Note: the PDK is modified. The flow below ran on ASAP7 with modified .lib files, in which the cells' delays, pin capacitances and power were randomly rescaled. The results are therefore not those of the original ASAP7. The other PDK files (.lef, .gds, wire RC) are unchanged.

--- src/rtl/mreg_queue.sv ---
`default_nettype none
// ============================================================================
// Module      : mreg_queue
// Description : FWFT multiplicand queue; head is zero-extended to 2*WIDTH bits
//               and can be shifted left in place for shift-add multipliers.
// Revision    : 1.0 - initial release
// ============================================================================
module mreg_queue #(
    parameter int WIDTH = 8,
    parameter int DEPTH = 4
) (
    input  logic                       clk,
    input  logic                       reset,
    input  logic                       clear,
    input  logic [WIDTH-1:0]           data_in,
    input  logic                       in_valid,
    output logic                       in_ready,
    output logic [2*WIDTH-1:0]         data_out,
    output logic                       out_valid,
    input  logic                       out_ready,
    input  logic                       shift_en,
    output logic [$clog2(DEPTH+1)-1:0] count
);

    localparam int c_PTR_W = $clog2(DEPTH);
    localparam int c_CNT_W = $clog2(DEPTH+1);
    localparam logic [c_CNT_W-1:0] c_FULL = c_CNT_W'(DEPTH);

    logic [2*WIDTH-1:0] mem_q [DEPTH];
    logic [2*WIDTH-1:0] mem_d [DEPTH];
    logic [c_PTR_W-1:0] wr_q, wr_d;
    logic [c_PTR_W-1:0] rd_q, rd_d;
    logic [c_CNT_W-1:0] count_q, count_d;

    logic w_push;
    logic w_pop;
    logic w_shift;

    assign in_ready  = (count_q != c_FULL);
    assign out_valid = (count_q != '0);
    assign count     = count_q;
    assign data_out  = out_valid ? mem_q[rd_q] : '0;

    assign w_push  = in_valid && in_ready;
    assign w_pop   = out_valid && out_ready;
    assign w_shift = shift_en && out_valid && !out_ready;

    always_comb begin
        mem_d   = mem_q;
        wr_d    = wr_q;
        rd_d    = rd_q;
        count_d = count_q;
        if (clear) begin
            wr_d    = '0;
            rd_d    = '0;
            count_d = '0;
        end else begin
            // wr != rd whenever push and shift coincide (neither empty nor full)
            if (w_push) begin
                mem_d[wr_q] = {{WIDTH{1'b0}}, data_in};
                wr_d        = wr_q + c_PTR_W'(1);
            end
            if (w_pop) begin
                rd_d = rd_q + c_PTR_W'(1);
            end else if (w_shift) begin
                mem_d[rd_q] = mem_q[rd_q] << 1;
            end
            case ({w_push, w_pop})
                2'b10:   count_d = count_q + c_CNT_W'(1);
                2'b01:   count_d = count_q - c_CNT_W'(1);
                default: count_d = count_q;
            endcase
        end
    end

    always_ff @(posedge clk or posedge reset) begin
        if (reset) begin
            for (int i = 0; i < DEPTH; i++) begin
                mem_q[i] <= '0;
            end
            wr_q    <= '0;
            rd_q    <= '0;
            count_q <= '0;
        end else begin
            mem_q   <= mem_d;
            wr_q    <= wr_d;
            rd_q    <= rd_d;
            count_q <= count_d;
        end
    end

endmodule
`default_nettype wire

--- config.mk ---
export PLATFORM = asap7
export DESIGN_NAME = mreg_queue
export DESIGN_NICKNAME = d
export VERILOG_FILES = /design/src/rtl/mreg_queue.sv
export SDC_FILE = /design/constraint.sdc
export NUM_CORES = 1
export LEC_CHECK = 0
export BUFFER_PORTS_ARGS = -buffer_cell BUFx2_ASAP7_75t_R
export CAP_MARGIN = 30
export CELL_PAD_IN_SITES_DETAIL_PLACEMENT = 0
export CELL_PAD_IN_SITES_GLOBAL_PLACEMENT = 1
export CORE_ASPECT_RATIO = 0.8
export CORE_MARGIN = 3
export CORE_UTILIZATION = 35
export CORNER = TC
export CTS_CLUSTER_DIAMETER = 40
export DETAILED_ROUTE_END_ITERATION = 12
export HOLD_SLACK_MARGIN = 5.0
export PLACE_DENSITY_LB_ADDON = 0.25
export SYNTH_ARGS = -nofsm -noshare
export SYNTH_HDL_FRONTEND = slang
export SYNTH_SLANG_ARGS = --single-unit
export TC_NLDM_LIB_FILES = /design/modified/asap7sc7p5t_AO_RVT_TT_nldm_211120.lib /design/modified/asap7sc7p5t_INVBUF_RVT_TT_nldm_220122.lib /design/modified/asap7sc7p5t_OA_RVT_TT_nldm_211120.lib /design/modified/asap7sc7p5t_SIMPLE_RVT_TT_nldm_211120.lib /design/modified/asap7sc7p5t_SEQ_RVT_TT_nldm_220123.lib
--- constraint.sdc ---
# times in ps, capacitances in fF
create_clock -name clk -period 380 [get_ports clk]
set_input_delay 19 -clock clk [delete_from_list [all_inputs] [get_ports clk]]
set_output_delay 19 -clock clk [all_outputs]
set_load 1 [all_outputs]
--- asap7_excerpts/config.mk ---
# Some lines of asap7/config.mk
# A value set with ?= is a default, which the design's own settings replace.
export DONT_USE_CELLS          = *x1p*_ASAP7* *xp*_ASAP7*
export DONT_USE_CELLS          += SDF* ICG*
export IO_PLACER_H             ?= M4
export IO_PLACER_V             ?= M5
export MIN_ROUTING_LAYER       ?= M2
export MIN_CLK_ROUTING_LAYER   ?= M4
export MAX_ROUTING_LAYER       ?= M7
--- asap7_excerpts/tech.lef ---
# Some lines of asap7/lef/asap7_tech_1x_201209.lef
LAYER M2
  TYPE ROUTING ;
  DIRECTION HORIZONTAL ;
  WIDTH 0.018 ;
  PITCH 0.045 0.036 ;
END M2
LAYER M3
  TYPE ROUTING ;
  DIRECTION VERTICAL ;
  PITCH 0.036 ;
  WIDTH 0.018 ;
END M3
LAYER M4
  TYPE ROUTING ;
  DIRECTION HORIZONTAL ;
  PITCH 0.048 ;
  WIDTH 0.024 ;
END M4
LAYER M5
  TYPE ROUTING ;
  DIRECTION VERTICAL ;
  PITCH 0.048 ;
  WIDTH 0.024 ;
END M5
LAYER M6
  TYPE ROUTING ;
  DIRECTION HORIZONTAL ;
  PITCH 0.064 ;
  WIDTH 0.032 ;
END M6
LAYER M7
  TYPE ROUTING ;
  DIRECTION VERTICAL ;
  PITCH 0.064 ;
  WIDTH 0.032 ;
  TYPE ROUTING ;
  DIRECTION VERTICAL ;
END M7
# Some lines of asap7/lef/asap7sc7p5t_28_R_1x_220121a.lef
SITE asap7sc7p5t
  CLASS CORE ;
  SIZE 0.054 BY 0.270 ;
END asap7sc7p5t
--- asap7_excerpts/setRC.tcl ---
# Some lines of asap7/setRC.tcl
# Resistance in kohm and capacitance in fF, per um of wire. Final timing uses extracted values instead.
set_layer_rc -layer M2 -resistance 4.62311E-02 -capacitance 1.84542E-01
set_layer_rc -layer M3 -resistance 3.63251E-02 -capacitance 1.53955E-01
set_layer_rc -layer M4 -resistance 2.03083E-02 -capacitance 1.89434E-01
set_layer_rc -layer M5 -resistance 1.93005E-02 -capacitance 1.71593E-01
set_layer_rc -layer M6 -resistance 1.18619E-02 -capacitance 1.76146E-01
set_layer_rc -layer M7 -resistance 1.25311E-02 -capacitance 1.47030E-01
set_wire_rc -signal -resistance 3.23151E-02 -capacitance 1.73323E-01
set_wire_rc -clock -resistance 5.13971E-02 -capacitance 1.44549E-01
--- asap7_excerpts/modified/cells.lib ---
/* Modified .lib (not the original ASAP7 values) */
/* An excerpt, not the whole library; the values are the modified ones that the flow read. Cells:
   for some kinds of gate, the type with the most total area after synthesis of the first run. It
   also covers part of the worst setup path after synthesis of the first run. Delay tables are given
   for some arcs of that path, cut to the rows and columns near its slews and loads. Where several
   tables fit an arc's edges, the slowest sets its delay; tables that set no delay on this path are
   left out. Further tables are examples, with their first few index points only. Units and nominal
   conditions, the same in each file, are given once. Other cells, attributes and tables are
   omitted. */
/* /design/modified/asap7sc7p5t_AO_RVT_TT_nldm_211120.lib (modified) */
library (asap7sc7p5t_AO_RVT_TT_nldm_211120) {
  delay_model : table_lookup;
  capacitive_load_unit (1,ff);
  leakage_power_unit : "1pW";
  time_unit : "1ps";
  voltage_unit : "1V";
  nom_voltage : 0.7;
  lu_table_template (delay_template_7x7_x1) {
    variable_1 : input_net_transition;
    variable_2 : total_output_net_capacitance;
  }
  cell (AO21x1_ASAP7_75t_R) {
    area : 0.08748;
    leakage_power () {
      value : 158.946;
    }
    pin (Y) {
      direction : output;
      function : "(A1 * A2) + (B)";
      timing () {
        related_pin : "A1";
        timing_sense : positive_unate;
        timing_type : combinational;
        cell_fall (delay_template_7x7_x1) {
          index_1 ("20, 40");
          index_2 ("0.72, 1.44");
          values ( \
            "22.4731, 25.2606", \
            "27.526, 30.4085" \
          );
        }
      }
    }
    pin (A1) {
      direction : input;
      capacitance : 0.600507;
    }
    pin (A2) {
      direction : input;
      capacitance : 0.615622;
    }
    pin (B) {
      direction : input;
      capacitance : 0.616396;
    }
  }
}
/* /design/modified/asap7sc7p5t_INVBUF_RVT_TT_nldm_220122.lib (modified) */
library (asap7sc7p5t_INVBUF_RVT_TT_nldm_211120) {
  lu_table_template (delay_template_7x7_x1) {
    variable_1 : input_net_transition;
    variable_2 : total_output_net_capacitance;
  }
  cell (BUFx2_ASAP7_75t_R) {
    area : 0.0729;
    leakage_power () {
      value : 145.976;
    }
    pin (Y) {
      direction : output;
      function : "A";
    }
    pin (A) {
      direction : input;
      capacitance : 0.560993;
    }
  }
  cell (BUFx6f_ASAP7_75t_R) {
    area : 0.1458;
    pin (Y) {
      direction : output;
      function : "A";
      timing () {
        related_pin : "A";
        timing_sense : positive_unate;
        timing_type : combinational;
        cell_fall (delay_template_7x7_x1) {
          index_1 ("10, 20, 40, 80");
          index_2 ("2.88, 5.76, 11.52, 23.04");
          values ( \
            "28.1204, 31.6986, 37.6887, 48.3759", \
            "33.804, 37.3315, 43.3223, 53.984", \
            "43.3652, 47.0677, 53.2666, 64.0158", \
            "56.5698, 60.6001, 67.0578, 78.0854" \
          );
        }
      }
    }
    pin (A) {
      direction : input;
      capacitance : 1.26301;
    }
  }
  cell (INVx1_ASAP7_75t_R) {
    area : 0.04374;
    leakage_power () {
      value : 101.294;
    }
    pin (Y) {
      direction : output;
      function : "!A";
      timing () {
        related_pin : "A";
        timing_sense : negative_unate;
        timing_type : combinational;
        cell_rise (delay_template_7x7_x1) {
          index_1 ("5, 10");
          index_2 ("0.72, 1.44, 2.88");
          values ( \
            "7.39065, 10.5301, 16.6658", \
            "9.30832, 12.429, 18.5248" \
          );
        }
      }
    }
    pin (A) {
      direction : input;
      capacitance : 0.588932;
    }
  }
}
/* /design/modified/asap7sc7p5t_OA_RVT_TT_nldm_211120.lib (modified) */
library (asap7sc7p5t_OA_RVT_TT_nldm_211120) {
  lu_table_template (delay_template_7x7_x1) {
    variable_1 : input_net_transition;
    variable_2 : total_output_net_capacitance;
  }
  power_lut_template (power_template_7x7_x1) {
    variable_1 : input_transition_time;
    variable_2 : total_output_net_capacitance;
  }
  cell (OA211x2_ASAP7_75t_R) {
    area : 0.11664;
    leakage_power () {
      value : 301.047;
    }
    pin (Y) {
      direction : output;
      function : "(A1 * B * C) + (A2 * B * C)";
      timing () {
        related_pin : "B";
        timing_sense : positive_unate;
        timing_type : combinational;
        when : "(A1 * !A2 * C)";
        cell_rise (delay_template_7x7_x1) {
          index_1 ("5, 10, 20");
          index_2 ("1.44, 2.88");
          values ( \
            "31.1829, 35.9926", \
            "32.6651, 37.4699", \
            "35.4396, 40.242" \
          );
        }
      }
      internal_power () {
        related_pin : "C";
        when : "(!A1 * A2 * B)";
        rise_power (power_template_7x7_x1) {
          index_1 ("5, 10");
          index_2 ("1.44, 2.88, 5.76");
          values ( \
            "0.12954, 0.133795, 0.139232", \
            "0.128183, 0.132534, 0.138344" \
          );
        }
      }
    }
    pin (A1) {
      direction : input;
      capacitance : 0.468568;
    }
    pin (A2) {
      direction : input;
      capacitance : 0.496232;
    }
    pin (B) {
      direction : input;
      capacitance : 0.37806;
    }
    pin (C) {
      direction : input;
      capacitance : 0.388276;
    }
  }
}
/* /design/modified/asap7sc7p5t_SIMPLE_RVT_TT_nldm_211120.lib (modified) */
library (asap7sc7p5t_SIMPLE_RVT_TT_nldm_211120) {
  lu_table_template (delay_template_7x7_x1) {
    variable_1 : input_net_transition;
    variable_2 : total_output_net_capacitance;
  }
  power_lut_template (power_template_7x7_x1) {
    variable_1 : input_transition_time;
    variable_2 : total_output_net_capacitance;
  }
  cell (AND2x2_ASAP7_75t_R) {
    area : 0.08748;
    leakage_power () {
      value : 172.254;
    }
    pin (Y) {
      direction : output;
      function : "(A * B)";
    }
    pin (A) {
      direction : input;
      capacitance : 0.41566;
    }
    pin (B) {
      direction : input;
      capacitance : 0.452637;
    }
  }
  cell (AND3x4_ASAP7_75t_R) {
    area : 0.20412;
    pin (Y) {
      direction : output;
      function : "(A * B * C)";
      timing () {
        related_pin : "C";
        timing_sense : positive_unate;
        timing_type : combinational;
        cell_fall (delay_template_7x7_x1) {
          index_1 ("10, 20, 40");
          index_2 ("2.88, 5.76");
          values ( \
            "44.9099, 50.3224", \
            "50.3489, 55.7814", \
            "62.0127, 67.403" \
          );
        }
      }
    }
    pin (A) {
      direction : input;
      capacitance : 0.855623;
    }
    pin (B) {
      direction : input;
      capacitance : 0.819445;
    }
    pin (C) {
      direction : input;
      capacitance : 0.84692;
    }
  }
  cell (NAND2x1_ASAP7_75t_R) {
    area : 0.08748;
    leakage_power () {
      value : 165.136;
    }
    pin (Y) {
      direction : output;
      function : "(!A) + (!B)";
      timing () {
        related_pin : "B";
        timing_sense : negative_unate;
        timing_type : combinational;
        cell_rise (delay_template_7x7_x1) {
          index_1 ("10, 20");
          index_2 ("0.72, 1.44, 2.88");
          values ( \
            "9.95876, 12.9052, 18.6615", \
            "13.0422, 16.4443, 22.1985" \
          );
        }
      }
      internal_power () {
        related_pin : "B";
        rise_power (power_template_7x7_x1) {
          index_1 ("5, 10, 20");
          index_2 ("0.72, 1.44, 2.88");
          values ( \
            "0.127971, 0.133061, 0.137184", \
            "0.122936, 0.126925, 0.131538", \
            "0.117956, 0.120991, 0.125587" \
          );
        }
      }
    }
    pin (A) {
      direction : input;
      capacitance : 1.0892;
    }
    pin (B) {
      direction : input;
      capacitance : 1.08936;
    }
  }
  cell (NOR2x1_ASAP7_75t_R) {
    area : 0.08748;
    leakage_power () {
      value : 127.197;
    }
    pin (Y) {
      direction : output;
      function : "(!A * !B)";
      timing () {
        related_pin : "A";
        timing_sense : negative_unate;
        timing_type : combinational;
        cell_rise (delay_template_7x7_x1) {
          index_1 ("5, 10");
          index_2 ("0.72, 1.44, 2.88");
          values ( \
            "14.434, 18.7974, 27.3933", \
            "16.7724, 21.1703, 29.8108" \
          );
        }
      }
    }
    pin (A) {
      direction : input;
      capacitance : 1.19162;
    }
    pin (B) {
      direction : input;
      capacitance : 1.21044;
    }
  }
  cell (OR4x1_ASAP7_75t_R) {
    area : 0.10206;
    leakage_power () {
      value : 176.766;
    }
    pin (Y) {
      direction : output;
      function : "(A) + (B) + (C) + (D)";
    }
    pin (A) {
      direction : input;
      capacitance : 0.625984;
    }
    pin (B) {
      direction : input;
      capacitance : 0.579448;
    }
    pin (C) {
      direction : input;
      capacitance : 0.575166;
    }
    pin (D) {
      direction : input;
      capacitance : 0.595594;
    }
  }
  cell (OR5x1_ASAP7_75t_R) {
    area : 0.11664;
    pin (Y) {
      direction : output;
      function : "(A) + (B) + (C) + (D) + (E)";
      timing () {
        related_pin : "E";
        timing_sense : positive_unate;
        timing_type : combinational;
        cell_fall (delay_template_7x7_x1) {
          index_1 ("20, 40, 80");
          index_2 ("0.72, 1.44, 2.88, 5.76");
          values ( \
            "72.1381, 78.8819, 89.729, 107.399", \
            "76.9516, 83.7159, 94.5477, 112.216", \
            "84.174, 91.0634, 102.046, 119.877" \
          );
        }
      }
    }
    pin (A) {
      direction : input;
      capacitance : 0.542494;
    }
    pin (B) {
      direction : input;
      capacitance : 0.49315;
    }
    pin (C) {
      direction : input;
      capacitance : 0.491406;
    }
    pin (D) {
      direction : input;
      capacitance : 0.492068;
    }
    pin (E) {
      direction : input;
      capacitance : 0.531241;
    }
  }
  cell (TIEHIx1_ASAP7_75t_R) {
    area : 0.04374;
    leakage_power () {
      value : 1.92026;
    }
    pin (H) {
      direction : output;
      function : "1";
    }
  }
  cell (XNOR2x2_ASAP7_75t_R) {
    area : 0.16038;
    leakage_power () {
      value : 305.133;
    }
    pin (Y) {
      direction : output;
      function : "(A * B) + (!A * !B)";
      timing () {
        related_pin : "A";
        timing_sense : positive_unate;
        timing_type : combinational;
        when : "B";
        cell_rise (delay_template_7x7_x1) {
          index_1 ("5, 10, 20");
          index_2 ("1.44, 2.88, 5.76");
          values ( \
            "21.2269, 24.8092, 30.9613", \
            "22.3461, 25.928, 32.0812", \
            "24.5253, 28.0953, 34.2257" \
          );
        }
      }
    }
    pin (A) {
      direction : input;
      capacitance : 1.11855;
    }
    pin (B) {
      direction : input;
      capacitance : 1.0814;
    }
  }
}
/* /design/modified/asap7sc7p5t_SEQ_RVT_TT_nldm_220123.lib (modified) */
library (asap7sc7p5t_SEQ_RVT_TT_nldm_220123) {
  lu_table_template (delay_template_7x7) {
    variable_1 : input_net_transition;
    variable_2 : total_output_net_capacitance;
  }
  power_lut_template (passive_power_template_7x1) {
    variable_1 : input_transition_time;
  }
  cell (DFFASRHQNx1_ASAP7_75t_R) {
    area : 0.37908;
    leakage_power () {
      value : 380.893;
    }
    pin (QN) {
      direction : output;
      function : "IQN";
      timing () {
        related_pin : "CLK";
        timing_sense : non_unate;
        timing_type : rising_edge;
        cell_fall (delay_template_7x7) {
          index_1 ("5, 10");
          index_2 ("0.72, 1.44, 2.88");
          values ( \
            "63.8259, 70.9223, 82.0036", \
            "65.9139, 73.0266, 84.1134" \
          );
        }
      }
    }
    pin (CLK) {
      direction : input;
      capacitance : 0.425867;
      internal_power () {
        when : "(!D * !RESETN * !SETN * !QN)";
        rise_power (passive_power_template_7x1) {
          index_1 ("5, 10, 20");
          values ( \
            "0.18157, 0.179593, 0.176275" \
          );
        }
      }
    }
    pin (D) {
      direction : input;
      capacitance : 0.516745;
    }
    pin (RESETN) {
      direction : input;
      capacitance : 0.680607;
    }
    pin (SETN) {
      direction : input;
      capacitance : 0.993094;
    }
    ff (IQN,IQNN) {
      clear : "!SETN";
      clocked_on : "CLK";
      next_state : "!D";
      preset : "!RESETN";
    }
  }
}
Results with the modified .lib:
# After elaboration in Yosys (flattened, before gate mapping)
# Index checks and enable logic that the tools add are counted.
[op_classes]
reduce_logical = 11
mul = 0
eq_ne = 3
addsub = 4
n_bitwise = 2
mux = 20
n_div = 0
n_lt_le_gt_ge = 4
shifts = 0
[op_table]
columns = ["cell", "count"]
rows = [
  ["two-way mux 64 bit", 4],
  ["bitwise mux 64 bit", 2],
  ["two-way mux 16 bit", 5],
  ["demux 16 bit (select 2 bit)", 2],
  ["binary-select mux 16 bit (select 2 bit)", 1],
  ["two-way mux 2 bit", 4],
  [">= comparator 3 bit, second input constant", 2],
  ["logical AND 1 bit", 6],
  ["less-than comparator 3 x 1 -> 1 bit, second input constant", 2],
  ["inverter 2 -> 3 bit", 2],
  ["case mux 3 bit (2 select lines)", 1],
  ["nonzero test 3 bit", 2],
  ["adder 2 x 1 -> 2 bit, second input constant", 2],
  ["nonzero test 2 bit", 2],
  ["adder 3 x 1 -> 3 bit, second input constant", 1],
  ["two-way mux 3 bit", 1],
  ["!= test 3 bit, second input constant", 1],
  ["subtractor 3 x 1 -> 3 bit, second input constant", 1],
  ["equality test 2 x 1 -> 1 bit, second input constant", 1],
  ["equality test 2 bit, second input constant", 1],
  ["logical NOT 1 bit", 1],
]
[totals]
mem_bits_ro = 0
ff_bits = 71
ramBits = 0
latchBits = 0
input_bits = 14
memories = 0

# Longest topological paths before layout
# Gate-level depths: netlist of the first run.
[logic_depth]
ltp_word = 11
depth_mapped = 9

# Worst setup path before layout of the first run
# Ideal clock, no wire load.
[synth_timing]
path_kind = "register to register"
startpoint = "reg count_q[1], in the netlist count[1]"
endpoint = "reg mem_q[2] in the netlist's numbering"
setup_time_ps = 23.3
n_path_buf = 4
path_stages_with_launch = 10
setup_slack_ps = -55.0
arrival_ps = 411.7
cell_sequence = "DFFASRHQNx1 > BUFx6f > AND3x4 > OR5x1 > AO21x1 > BUFx6f > BUFx6f > NAND2x1 > OA211x2 > BUFx3"
[synth_between]
elab_chain_len = 7
word_cells_on_any_way = 11
cone_classes = "eq/ne: 1; mux: 5; reduce/logical: 5"
[synth_lines]
columns = ["item", "line", "text"]
rows = [
  ["start, declared", "33", "logic [c_CNT_W-1:0] count_q, count_d;"],
  ["start signal, assigned", "88", "count_q <= count_d;"],
  ["!= test 3 bit", "39", "assign in_ready = (count_q != c_FULL);"],
  ["logical AND 1 bit", "44", "assign w_push = in_valid && in_ready;"],
  ["two-way mux 64 bit", "59", "if (w_push) begin"],
  ["two-way mux 64 bit", "53", "if (clear) begin"],
  ["bitwise mux 64 bit", "66", "mem_d[rd_q] = mem_q[rd_q] << 1;"],
  ["two-way mux 64 bit", "65", "end else if (w_shift) begin"],
  ["two-way mux 64 bit (*)", "63", "if (w_pop) begin"],
  ["end signal, assigned", "85", "mem_q <= mem_d;"],
  ["end, declared", "29", "logic [2*WIDTH-1:0] mem_q [DEPTH];"],
]
# Every way passes the cells marked *; elsewhere a longest branch is shown, timed or not. The select of a mux whose other input is x is not followed.
# A chain may end at the register's enable or synchronous reset.

# Final worst setup path of the first run
[layout_timing]
startpoint = "reg rd_q[0]"
endpoint = "out data_out[13]"
[layout_between]
elab_chain_len = 5
[layout_lines]
columns = ["item", "line", "text"]
rows = [
  ["start, declared", "32", "logic [c_PTR_W-1:0] rd_q, rd_d;"],
  ["start signal, assigned", "87", "rd_q <= rd_d;"],
  ["inverter 2 -> 3 bit (not written as such)", "42", "assign data_out = out_valid ? mem_q[rd_q] : '0;"],
  ["binary-select mux 16 bit (select 2 bit)", "42", ""],
  ["two-way mux 16 bit (2 in series)", "-", ""],
  ["two-way mux 16 bit", "42", ""],
  ["end, declared", "18", "output logic [2*WIDTH-1:0] data_out,"],
]
# Every way passes these cells. The select of a mux whose other input is x is not followed.

# Cells and area after synthesis of the first run, for the excerpt's cell types
[synth_cell_usage]
columns = ["cell", "count", "total_area_um2"]
rows = [
  ["DFFASRHQNx1", 71, 26.915],
  ["OA211x2", 28, 3.266],
  ["NAND2x1", 33, 2.887],
  ["AO21x1", 31, 2.712],
  ["AND2x2", 28, 2.449],
  ["INVx1", 53, 2.318],
  ["BUFx2", 31, 2.260],
  ["OR4x1", 13, 1.327],
  ["NOR2x1", 14, 1.225],
  ["XNOR2x2", 3, 0.481],
  ["OR5x1", 4, 0.467],
  ["BUFx6f", 3, 0.437],
  ["AND3x4", 2, 0.408],
  ["TIEHIx1", 1, 0.044],
  ["other types (18)", 148, 16.825],
  ["total", 463, 64.021],
]

# Cell delays on the worst setup path before layout of the first run
# Ideal clock, no wire load.
[synth_path_start]
path_kind = "register to register"
launch_clock_arrival_ps = 0.0
[synth_path_arcs]
columns = ["cell", "arc", "edges", "input_slew_ps", "load_fF", "cell_delay_ps"]
rows = [
  ["DFFASRHQNx1", "CLK->QN", "rise->fall", 0.0, 1.26, 67.1],
  ["BUFx6f", "A->Y", "fall->fall", 31.9, 5.19, 42.4],
  ["AND3x4", "C->Y", "fall->fall", 18.0, 3.82, 51.0],
  ["OR5x1", "E->Y", "fall->fall", 22.3, 1.73, 81.6],
  ["AO21x1", "A1->Y", "fall->fall", 36.0, 1.26, 28.7],
  ["BUFx6f", "A->Y", "fall->fall", 12.8, 6.71, 34.3],
  ["BUFx6f", "A->Y", "fall->fall", 19.6, 6.01, 37.4],
  ["NAND2x1", "B->Y", "fall->rise", 18.5, 0.38, 11.0],
  ["OA211x2", "B->Y", "rise->rise", 17.0, 0.66, 32.0],
  ["BUFx3", "A->Y", "rise->rise", 12.9, 0.52, 26.3],
]
[synth_path_end]
arrival_ps = 411.7
required_ps = 356.7
setup_slack_ps = -55.0

Results with the modified .lib:
==> reports/metrics.cfg, run 1 <==
[critical_path]
crit_start=rd_q[0]
slowest_delay_ps=90
worstPathMaxFanout=5
cp_slowest_cell=DFFASRHQNx1
r2r_start=count[0]
cp.depth=7
crit_path_end=data_out[13]
start_kind=register
reg2reg_depth=6
crit_family=buffers and inverters
crit_required_ps=361
worstPathCellList=BUFx6f, BUFx24, NAND2x2, OA211x2, AO21x2, AND2x4, BUFx3
cp.arrival_ps=453
end_kind=output pin
timing.rr.end=mem_q[5]
path_class=reg -> out
crit_buf_inv=3
rrSetupSlack_ps=-27

[floorplanning]
initial_core_util=0.3660
die_area_um2=382.2
rows=43
coreArea_um2=174.9
die_width_um=21.12
die_h_um=18.10
pin_count=35

[sta]
min_period_over_period=1.242
worst_slew_pin_slew_ps=180.0
setup_viol=55
skew_ps=7.359
rsz0062_at_grt=yes
clock.fmax_mhz=2119
slew_violations=0
hold_viol=0
post-route-min-period_ps=471.9
max_slew_margin=0.4375
setup_ws_ps=-91.94

[power_and_ir_drop]
power_density_mw_per_mm2=7299
peakVddDrop_mv=2.910
p_leak_nw=92.97

[cts]
cts-root-buf=BUFx4
clkTransAtPathRegs_ps=37
clkLatencyLatePin_ps=109
cts_buffers=9
cts_tree=done
cts_sinks=71
cts.path.max_buffers=2
htreeDepth=3

[placed_design]
pre_cts_ws_ps=1.286
place.detailed.hpwl_mm=1.136
placed_area_um2=71.69
numPortBuffers=34
gp_congestion=0.5385

[cells_and_area]
n_fill_cell=908
regArea_um2=26.91
multiInputGateArea_um2=32.60
area_delta_synth_final_pct=27.51
drive_gt1_frac=0.3925
nets=624
n_antenna_cell=0
final_util=0.4667
fin_area_um2=81.63

[global_routing]
track_usage=0.05377
grt_pass1_vias=4449
grt_overflow=0
grt_max_degree=45
grt_pass1_wl_mm=2.587

[synthesis]
synth_area_leader_cell=DFFASRHQNx1
synth_compound_area_frac=0.2726
synthSimpleGateAreaFrac=0.2086
syn_area_um2=64.02
synth_xor_area_frac=0.007515
synthAdderAreaFrac=0
yosysSeqAreaShare=0.4204
synth_comb_area_leader=compound AO/OA/AOI/OAI gates
yosys_warnings=1
synth_cell_type_count=32
ys_top_cells_by_area=DFFASRHQNx1 (42%), OA211x2 (5.1%), NAND2x1 (4.5%)
ys_seq_elements=71
synth_cells=463
syn_area_per_cell_um2=0.1383
synth_top_area_share=0.4204

[route]
viasPerCell=7.453
wl_m2_um=724
vias=5217
totalWireLength_mm=1.799
first_iter_violations=154
wl_m4_um=204
ant_nets=0
drt-pass1-iter-count=4
drc=0
m3_length_um=838
routedWlPerCell_um=2.570

[status]
violations=setup timing
outcome=finished, violations left

[job]
drv_cap=0

[hold_path]
hp-class=in -> reg

[Yosys cell counts, drive strengths merged]
library cell and instances:
AND2 28, AND3 17, AND4 9, AND5 1, AO21 31, AO211 2, AO221 14, AO32 18
AOI21 10, AOI221 7, BUF 42, DFFASRHQN 71, INV 54, NAND2 33, NOR2 15, NOR3 1
OA21 21, OA211 28, OAI21 17, OAI22 1, OR2 12, OR3 10, OR4 13, OR5 4
TIEHI 1, XNOR2 3
[metrics by stage]
step / hold slack (ps) / setup TNS (ps) / power [mW] / cells
after floorplan: 31.86 / -890.5 / 0.3755 / 533
after global placement: 56.29 / 0 / 0.4115 / 636
after detailed placement: 57.01 / 0 / 0.4127 / 636
after CTS: 9.537 / -1419 / 0.5755 / 688
after global routing: 6.431 / -2697 / 0.6218 / 700
final: 13.12 / -2028 / 0.5958 / 700
[layout by cell type, fill, tap and decap left out, drive strengths merged, types with 7 or more instances in the layout]
| cell type | instances |
|---|---|
| BUF | 121 |
| NOR2 | 15 |
| AO221 | 14 |
| AND2 | 28 |
| AOI221 | 7 |
| AO21 | 31 |
| TIEHI | 71 |
| OAI21 | 17 |
| AND3 | 17 |
| OR2 | 12 |
| OR4 | 13 |
| INV | 56 |
| AOI21 | 10 |
| AND4 | 9 |
| DFFASRHQN | 71 |
| OA21 | 21 |
| OR3 | 10 |
| NAND2 | 33 |
| AO32 | 18 |
| OA211 | 28 |
[cells by family after synthesis]
group,count (synthesis)
other,1
AO/OA/AOI/OAI,149
AND/OR/NAND/NOR,143
buffers and inverters,96
XOR/XNOR,3
flip-flops,71
[tightest hold or removal path: stages]
cell,delay (ps)
BUFx2,23
BUFx2,30
BUFx2,38
NOR2x1,21
AOI221x1,16
[how the worst min path moves through the flow]
stage | startpoint | cells after the start | slack (ps) | endpoint
global placement | reset | 2 | 56 | mem_q[12]
floorplan | data_in[3] | 2 | 32 | mem_q[35]
detailed placement | reset | 2 | 57 | mem_q[61]
CTS | data_in[6] | 5 | 10 | mem_q[38]
global route | data_in[0] | 4 | 6 | mem_q[48]
finish | data_in[6] | 5 | 13 | mem_q[38]
[cell type report]
type / instances / area share
sequential: 71 / 0.3297
tie: 71 / 0.03804
clock inverter: 2 / 0.001786
tap: 86 / 0.03072
multi-input combinational: 295 / 0.3994
clock buffer: 13 / 0.01929
inverter: 54 / 0.03143
timing repair buffer: 108 / 0.1497
[power breakdown]
| part | leakage [nW] | total (mW) | switching (mW) | internal [mW] |
|---|---|---|---|---|
| combinational | 75.0 | 0.237 | 0.122 | 0.115 |
| clock | 2.44 | 0.138 | 0.0749 | 0.0634 |
| sequential | 15.5 | 0.221 | 0.0534 | 0.167 |
[metal layers]
layer	GRT usage	part of all wire	vias to the layer above
M1	-	-	1862
M2	0.1318	0.40	2909
M3	0.09975	0.47	411
M4	0.01839	0.11	35
M5	0.01131	0.017	0
M6	0	0	0
M7	0	0	-
[sequential cells by signal, summed over array words and instances (netlist names)]
name and cells:
wr_q 2, mem_q 64, rd_q 2, count 3
[what timing repair did]
action	CTS	global route
setup endpoints to repair	36	64
endpoints found under the hold margin	70	0
pin swaps	5	21
hold buffers	23	0
setup buffers	8	7
cloned	6	6
gates resized for setup	39	41
Power figures use the tool's default switching activity.
==> run 2, diff against run 1 <==
--- a/config.mk
+++ b/config.mk
@@ -6,11 +6,11 @@
 export NUM_CORES = 1
 export LEC_CHECK = 0
 export BUFFER_PORTS_ARGS = -buffer_cell BUFx2_ASAP7_75t_R
-export CAP_MARGIN = 30
+export CAP_MARGIN = 20
 export CELL_PAD_IN_SITES_DETAIL_PLACEMENT = 0
 export CELL_PAD_IN_SITES_GLOBAL_PLACEMENT = 1
 export CORE_ASPECT_RATIO = 0.8
-export CORE_MARGIN = 3
+export CORE_MARGIN = 1
 export CORE_UTILIZATION = 35
 export CORNER = TC
 export CTS_CLUSTER_DIAMETER = 40
Results with the modified .lib:
==> run 2 against run 1 <==
Setup slack got worse by 14 ps; worst hold slack got worse by 8.1 ps; first-iteration DRC count fell by 14%; sequential share of layout area rose by 1.1 points; critical path type unchanged; flip-flop and latch count did not move; clock power barely moved; core utilization fell by 2.5 points; the flow still finishes with violations (setup timing).
==> reports/metrics.cfg, run 2 (synthesis gave the netlist of run 1 again) <==
[status]
outcome=finished, violations left
violations=setup timing

[critical_path]
path_class=reg -> out
end_kind=output pin
rrSetupSlack_ps=-62
reg2reg_depth=6
crit_path_end=data_out[0]
cp.arrival_ps=467
timing.rr.end=mem_q[2]
crit_required_ps=361
start_kind=register
r2r_start=rd_q[0]
worstPathMaxFanout=5
crit_start=rd_q[0]

[job]
drv_cap=0

[cts]
cts_buffers=9
cts-root-buf=BUFx4
cts_sinks=71
cts.path.max_buffers=2
htreeDepth=3
cts_tree=done
clkLatencyLatePin_ps=109
clkTransAtPathRegs_ps=34

[route]
totalWireLength_mm=1.683
first_iter_violations=133
viasPerCell=7.416
drt-pass1-iter-count=5
drc=0
routedWlPerCell_um=2.425
vias=5147
ant_nets=0

[sta]
setup_ws_ps=-105.7
min_period_over_period=1.278
post-route-min-period_ps=485.7
hold_viol=0
skew_ps=6.026
setup-tns-final_ps=-2614
max_slew_margin=0.3511
setup_viol=49
clock.fmax_mhz=2059
slew_violations=0
rsz0062_at_grt=yes
worst_slew_pin_slew_ps=207.6

[placed_design]
pre_cts_ws_ps=3.764
place.detailed.hpwl_mm=1.063
placed_area_um2=71.51
gp_congestion=0.5735
numPortBuffers=34

[cells_and_area]
largest_reg_flops=64
nets=615
multiInputGateArea_um2=32.34
final_cell_mix=DFFASRHQNx1 (71), TIEHIx1 (71), BUFx2 (51)
drive_gt1_frac=0.3746
area_delta_synth_final_pct=23.55
final_util=0.4419
largest-register=mem_q
n_fill_cell=942
fin_area_um2=79.10
regArea_um2=26.91
n_antenna_cell=0

[power_and_ir_drop]
power_mw=0.5754
peakVddDrop_mv=2.273
power_density_mw_per_mm2=7274
p_leak_nw=86.04

[floorplanning]
rows=44
pin_count=35
initial_core_util=0.3577
die_width_um=17.12
die_h_um=14.10
coreArea_um2=179.0
die_area_um2=241.4

[global_routing]
grt_pass1_vias=4490
grt_overflow=0
track_usage=0.08269
grt_max_degree=42
grt_pass1_wl_mm=2.500

[hold_path]
hp-class=in -> async

[run 2: cell count changes in the layout (fill, tap and decap cells not counted), moves of 2 or more]
cell     before  now
AND2x2       18   21
AND2x4       10    7
BUFx10        6    3
BUFx16f       4    2
BUFx2        39   51
BUFx3        40   30
BUFx6f       18   11
INVx1        48   50
INVx5         2    0
NAND2x1      27   30
NAND2x2       6    3
[run 2: where the power goes]
group          internal (mW)  switching (mW)
Sequential             0.167          0.0515
Combinational          0.105           0.116
Clock                 0.0587          0.0769
[run 2: worst min path at each step]
stage / startpoint / end / depth (start not counted)
2_1_floorplan: data_in[3] / mem_q[35] / 2
3_3_place_gp: reset / mem_q[13] / 2
3_5_place_dp: reset / mem_q[61] / 2
4_1_cts: reset / mem_q[63] / 5
5_1_grt: reset / mem_q[14] / 5
6_report: reset / mem_q[63] / 5
[run 2: final cells by class]
cell class / count / share of cell area
multi-input cells: 296 / 0.4088
tie cells: 71 / 0.03926
inverters: 54 / 0.03115
repair buffers: 98 / 0.1268
clock inverters: 2 / 0.002028
flip-flops and latches: 71 / 0.3403
clock buffers: 14 / 0.01917
well taps: 88 / 0.03244
[run 2: worst max-delay path, cell delays in order, from the launching register on]
cell         delay (ps)
DFFASRHQNx1         114
BUFx6f               59
BUFx16f              42
NAND2x1               9
OA211x2              41
AO21x1               27
AND2x4               32
BUFx3                29
[run 2: timing repair]
action	CTS	global route
hold buffers	24	0
gates cloned	4	4
pin swaps	6	7
setup buffers	4	7
hold endpoints to repair	74	0
gates resized for setup	21	28
endpoints found under the setup margin	26	55
[run 2: routing by layer]
| layer | routed length (µm) | track usage | share of wire |
|---|---|---|---|
| M7 | 0 | 0 | 0 |
| M6 | 0 | 0 | 0 |
| M5 | 24 | 0.01302 | 0.014 |
| M4 | 154 | 0.02574 | 0.092 |
| M3 | 778 | 0.1558 | 0.46 |
| M2 | 725 | 0.2085 | 0.43 |
[run 2: stage by stage]
step	cells	hold slack, ps
after floorplan	533	31.86
after global placement	636	61.81
after detailed placement	636	62.53
after CTS	684	9.737
after global routing	694	6.454
final	694	4.991
==> run 3, diff against run 2 <==
--- a/config.mk
+++ b/config.mk
@@ -13,10 +13,9 @@
 export CORE_MARGIN = 1
 export CORE_UTILIZATION = 35
 export CORNER = TC
-export CTS_CLUSTER_DIAMETER = 40
 export DETAILED_ROUTE_END_ITERATION = 12
 export HOLD_SLACK_MARGIN = 5.0
-export PLACE_DENSITY_LB_ADDON = 0.25
+export PLACE_DENSITY = 0.76
 export SYNTH_ARGS = -nofsm -noshare
 export SYNTH_HDL_FRONTEND = slang
 export SYNTH_SLANG_ARGS = --single-unit
Results with the modified .lib:
==> run 3 against run 2 <==
The run still ends with setup timing unresolved; clock skew up 1.1 ps; clock-buffer cell count down 3; critical path depth up 1; setup slack better by 8.7 ps; largest power group unchanged; cell count up 1.2%; sequential share of layout area down 0.42 points; largest cell class unchanged; die area unchanged; flip-flop and latch count unchanged; sequential power about the same.
==> reports/metrics.cfg, run 3 (synthesis gave the netlist of run 1 again) <==
[hold_path]
hp-class=in -> async

[sta]
min_period_over_period=1.255
setup_viol=47
post-route-min-period_ps=477.0
setup-tns-final_ps=-2952
worst_slew_pin_slew_ps=189.7
rsz0062_at_grt=yes
hold_viol=0
clock.fmax_mhz=2096
skew_ps=7.077
slew_violations=0
setup_ws_ps=-96.99
max_slew_margin=0.4072

[power_and_ir_drop]
peakVddDrop_mv=2.404
power_density_mw_per_mm2=7362
clock_power_share=0.258
p_leak_nw=88.74
p_int_mw=0.3387
swShare=0.4255
power_switching_mw=0.2509
pwr-share-seq=0.366
combPwrFrac=0.376

[route]
viasPerCell=7.519
ant_nets=0
totalWireLength_mm=1.670
vias=5278
drt-pass1-iter-count=4
first_iter_violations=159
routedWlPerCell_um=2.379
drc=0

[critical_path]
crit_required_ps=361
path_class=reg -> out
crit_start=rd_q[0]
cp.arrival_ps=458
r2r_start=rd_q[1]
start_kind=register
end_kind=output pin
worstPathMaxFanout=6

[global_routing]
track_usage=0.08260
grt_pass1_vias=4671
grt_pass1_wl_mm=2.529
grt_overflow=0
grt_max_degree=29

[cells_and_area]
n_fill_cell=874
final_cell_mix=DFFASRHQNx1 (71), TIEHIx1 (71), BUFx2 (51)
nets=623
drive_gt1_frac=0.3746
multiInputGateArea_um2=32.15
largest_reg_flops=64
n_antenna_cell=0
area_delta_synth_final_pct=25.10
layout.cells.non_filler=702
regArea_um2=26.91
largest-register=mem_q

[floorplanning]
coreArea_um2=179.0
die_area_um2=241.4
rows=44
die_width_um=17.12
initial_core_util=0.3577
pin_count=35
die_h_um=14.10

[cts]
cts_sinks=71
cts_tree=done
cts.path.max_buffers=2
htreeDepth=3
clkLatencyLatePin_ps=110
cts_buffers=9
clkTransAtPathRegs_ps=38
cts-root-buf=BUFx4

[placed_design]
numPortBuffers=34
dp_cells=634
place.detailed.hpwl_mm=1.046
gp_congestion=0.5516

[status]
outcome=finished, violations left
violations=setup timing

[job]
drv_cap=0

-- run 3: changes by cell type in the layout (fill, tap and decap cells not counted), moves of 2 or more --
cell,change
AO21x1,+3
AO21x2,-3
NAND2x2,-2
BUFx3,+3
BUFx12f,+2
AND2x2,+3
INVx5,+2
NAND2x1,+2
AND2x4,-2
-- run 3: path summary, 6_finish.rpt --
check | to | slack (ps) | cells after the start
min | mem_q[44] | 8 | 5
min reg2reg | mem_q[56] | 69 | 1
max reg2reg | mem_q[7] | -80 | 8
max in group asynchronous | mem_q[7] | 285 | 5
min in group clk | mem_q[39] | 11 | 5
max | data_out[0] | -97 | 8
-- run 3: what timing repair did --
action	CTS	global route
endpoints found under the hold margin	73	0
hold buffers	24	0
setup endpoints to repair	48	71
pin swaps	4	26
resized for setup	15	25
setup buffers	13	8
cloned	5	4
-- run 3: area by class of cell --
type                       count  share of cell area
clock buffer                  11             0.01912
tap                           88             0.03204
sequential                    71              0.3361
tie                           71             0.03878
multi-input combinational    297              0.4014
inverter                      54             0.03095
clock inverter                 5            0.005279
timing repair buffer         105              0.1364
-- run 3: metrics by stage --
stage	util	worst slack (ps)	hold WS [ps]	total power, mW	instance area [µm²]
after floorplan	-	-50.65	31.86	0.3755	67.72
after detailed placement	0.3986	-2.193	60.39	0.4068	71.34
after CTS	0.4387	-96.41	7.318	0.5795	78.51
after global placement	0.3986	1.112	59.29	0.4047	71.34
final	0.4475	-96.99	7.798	0.5896	80.09
after global routing	0.4475	-112.8	5.922	0.6127	80.09
-- run 3: power groups by stage --
stage               Sequential (mW)  Combinational (mW)  Clock (mW)
floorplan                     0.212               0.163           0
global placement              0.220               0.185           0
detailed placement            0.220               0.187           0
CTS                           0.215               0.210       0.154
global route                  0.219               0.233       0.161
finish                        0.216               0.222       0.152
-- run 3: routing by layer --
layer | global-route usage | up-vias | wire length [µm] | part of all wire
M7 | 0 | - | 0 | 0
M5 | 0.01695 | 0 | 28 | 0.017
M6 | 0 | 0 | 0 | 0
M2 | 0.1979 | 2984 | 644 | 0.39
M4 | 0.02717 | 39 | 210 | 0.13
M3 | 0.1604 | 391 | 787 | 0.47
M1 | - | 1864 | - | -
-- run 3: critical path, cell delays in order, from the launching register on --
cell and delay [ps]:
DFFASRHQNx1 79, BUFx6f 46, BUFx12f 40, BUFx16f 37
NAND2x1 9, OA211x2 41, AO21x1 27, AND2x2 36
BUFx3 30
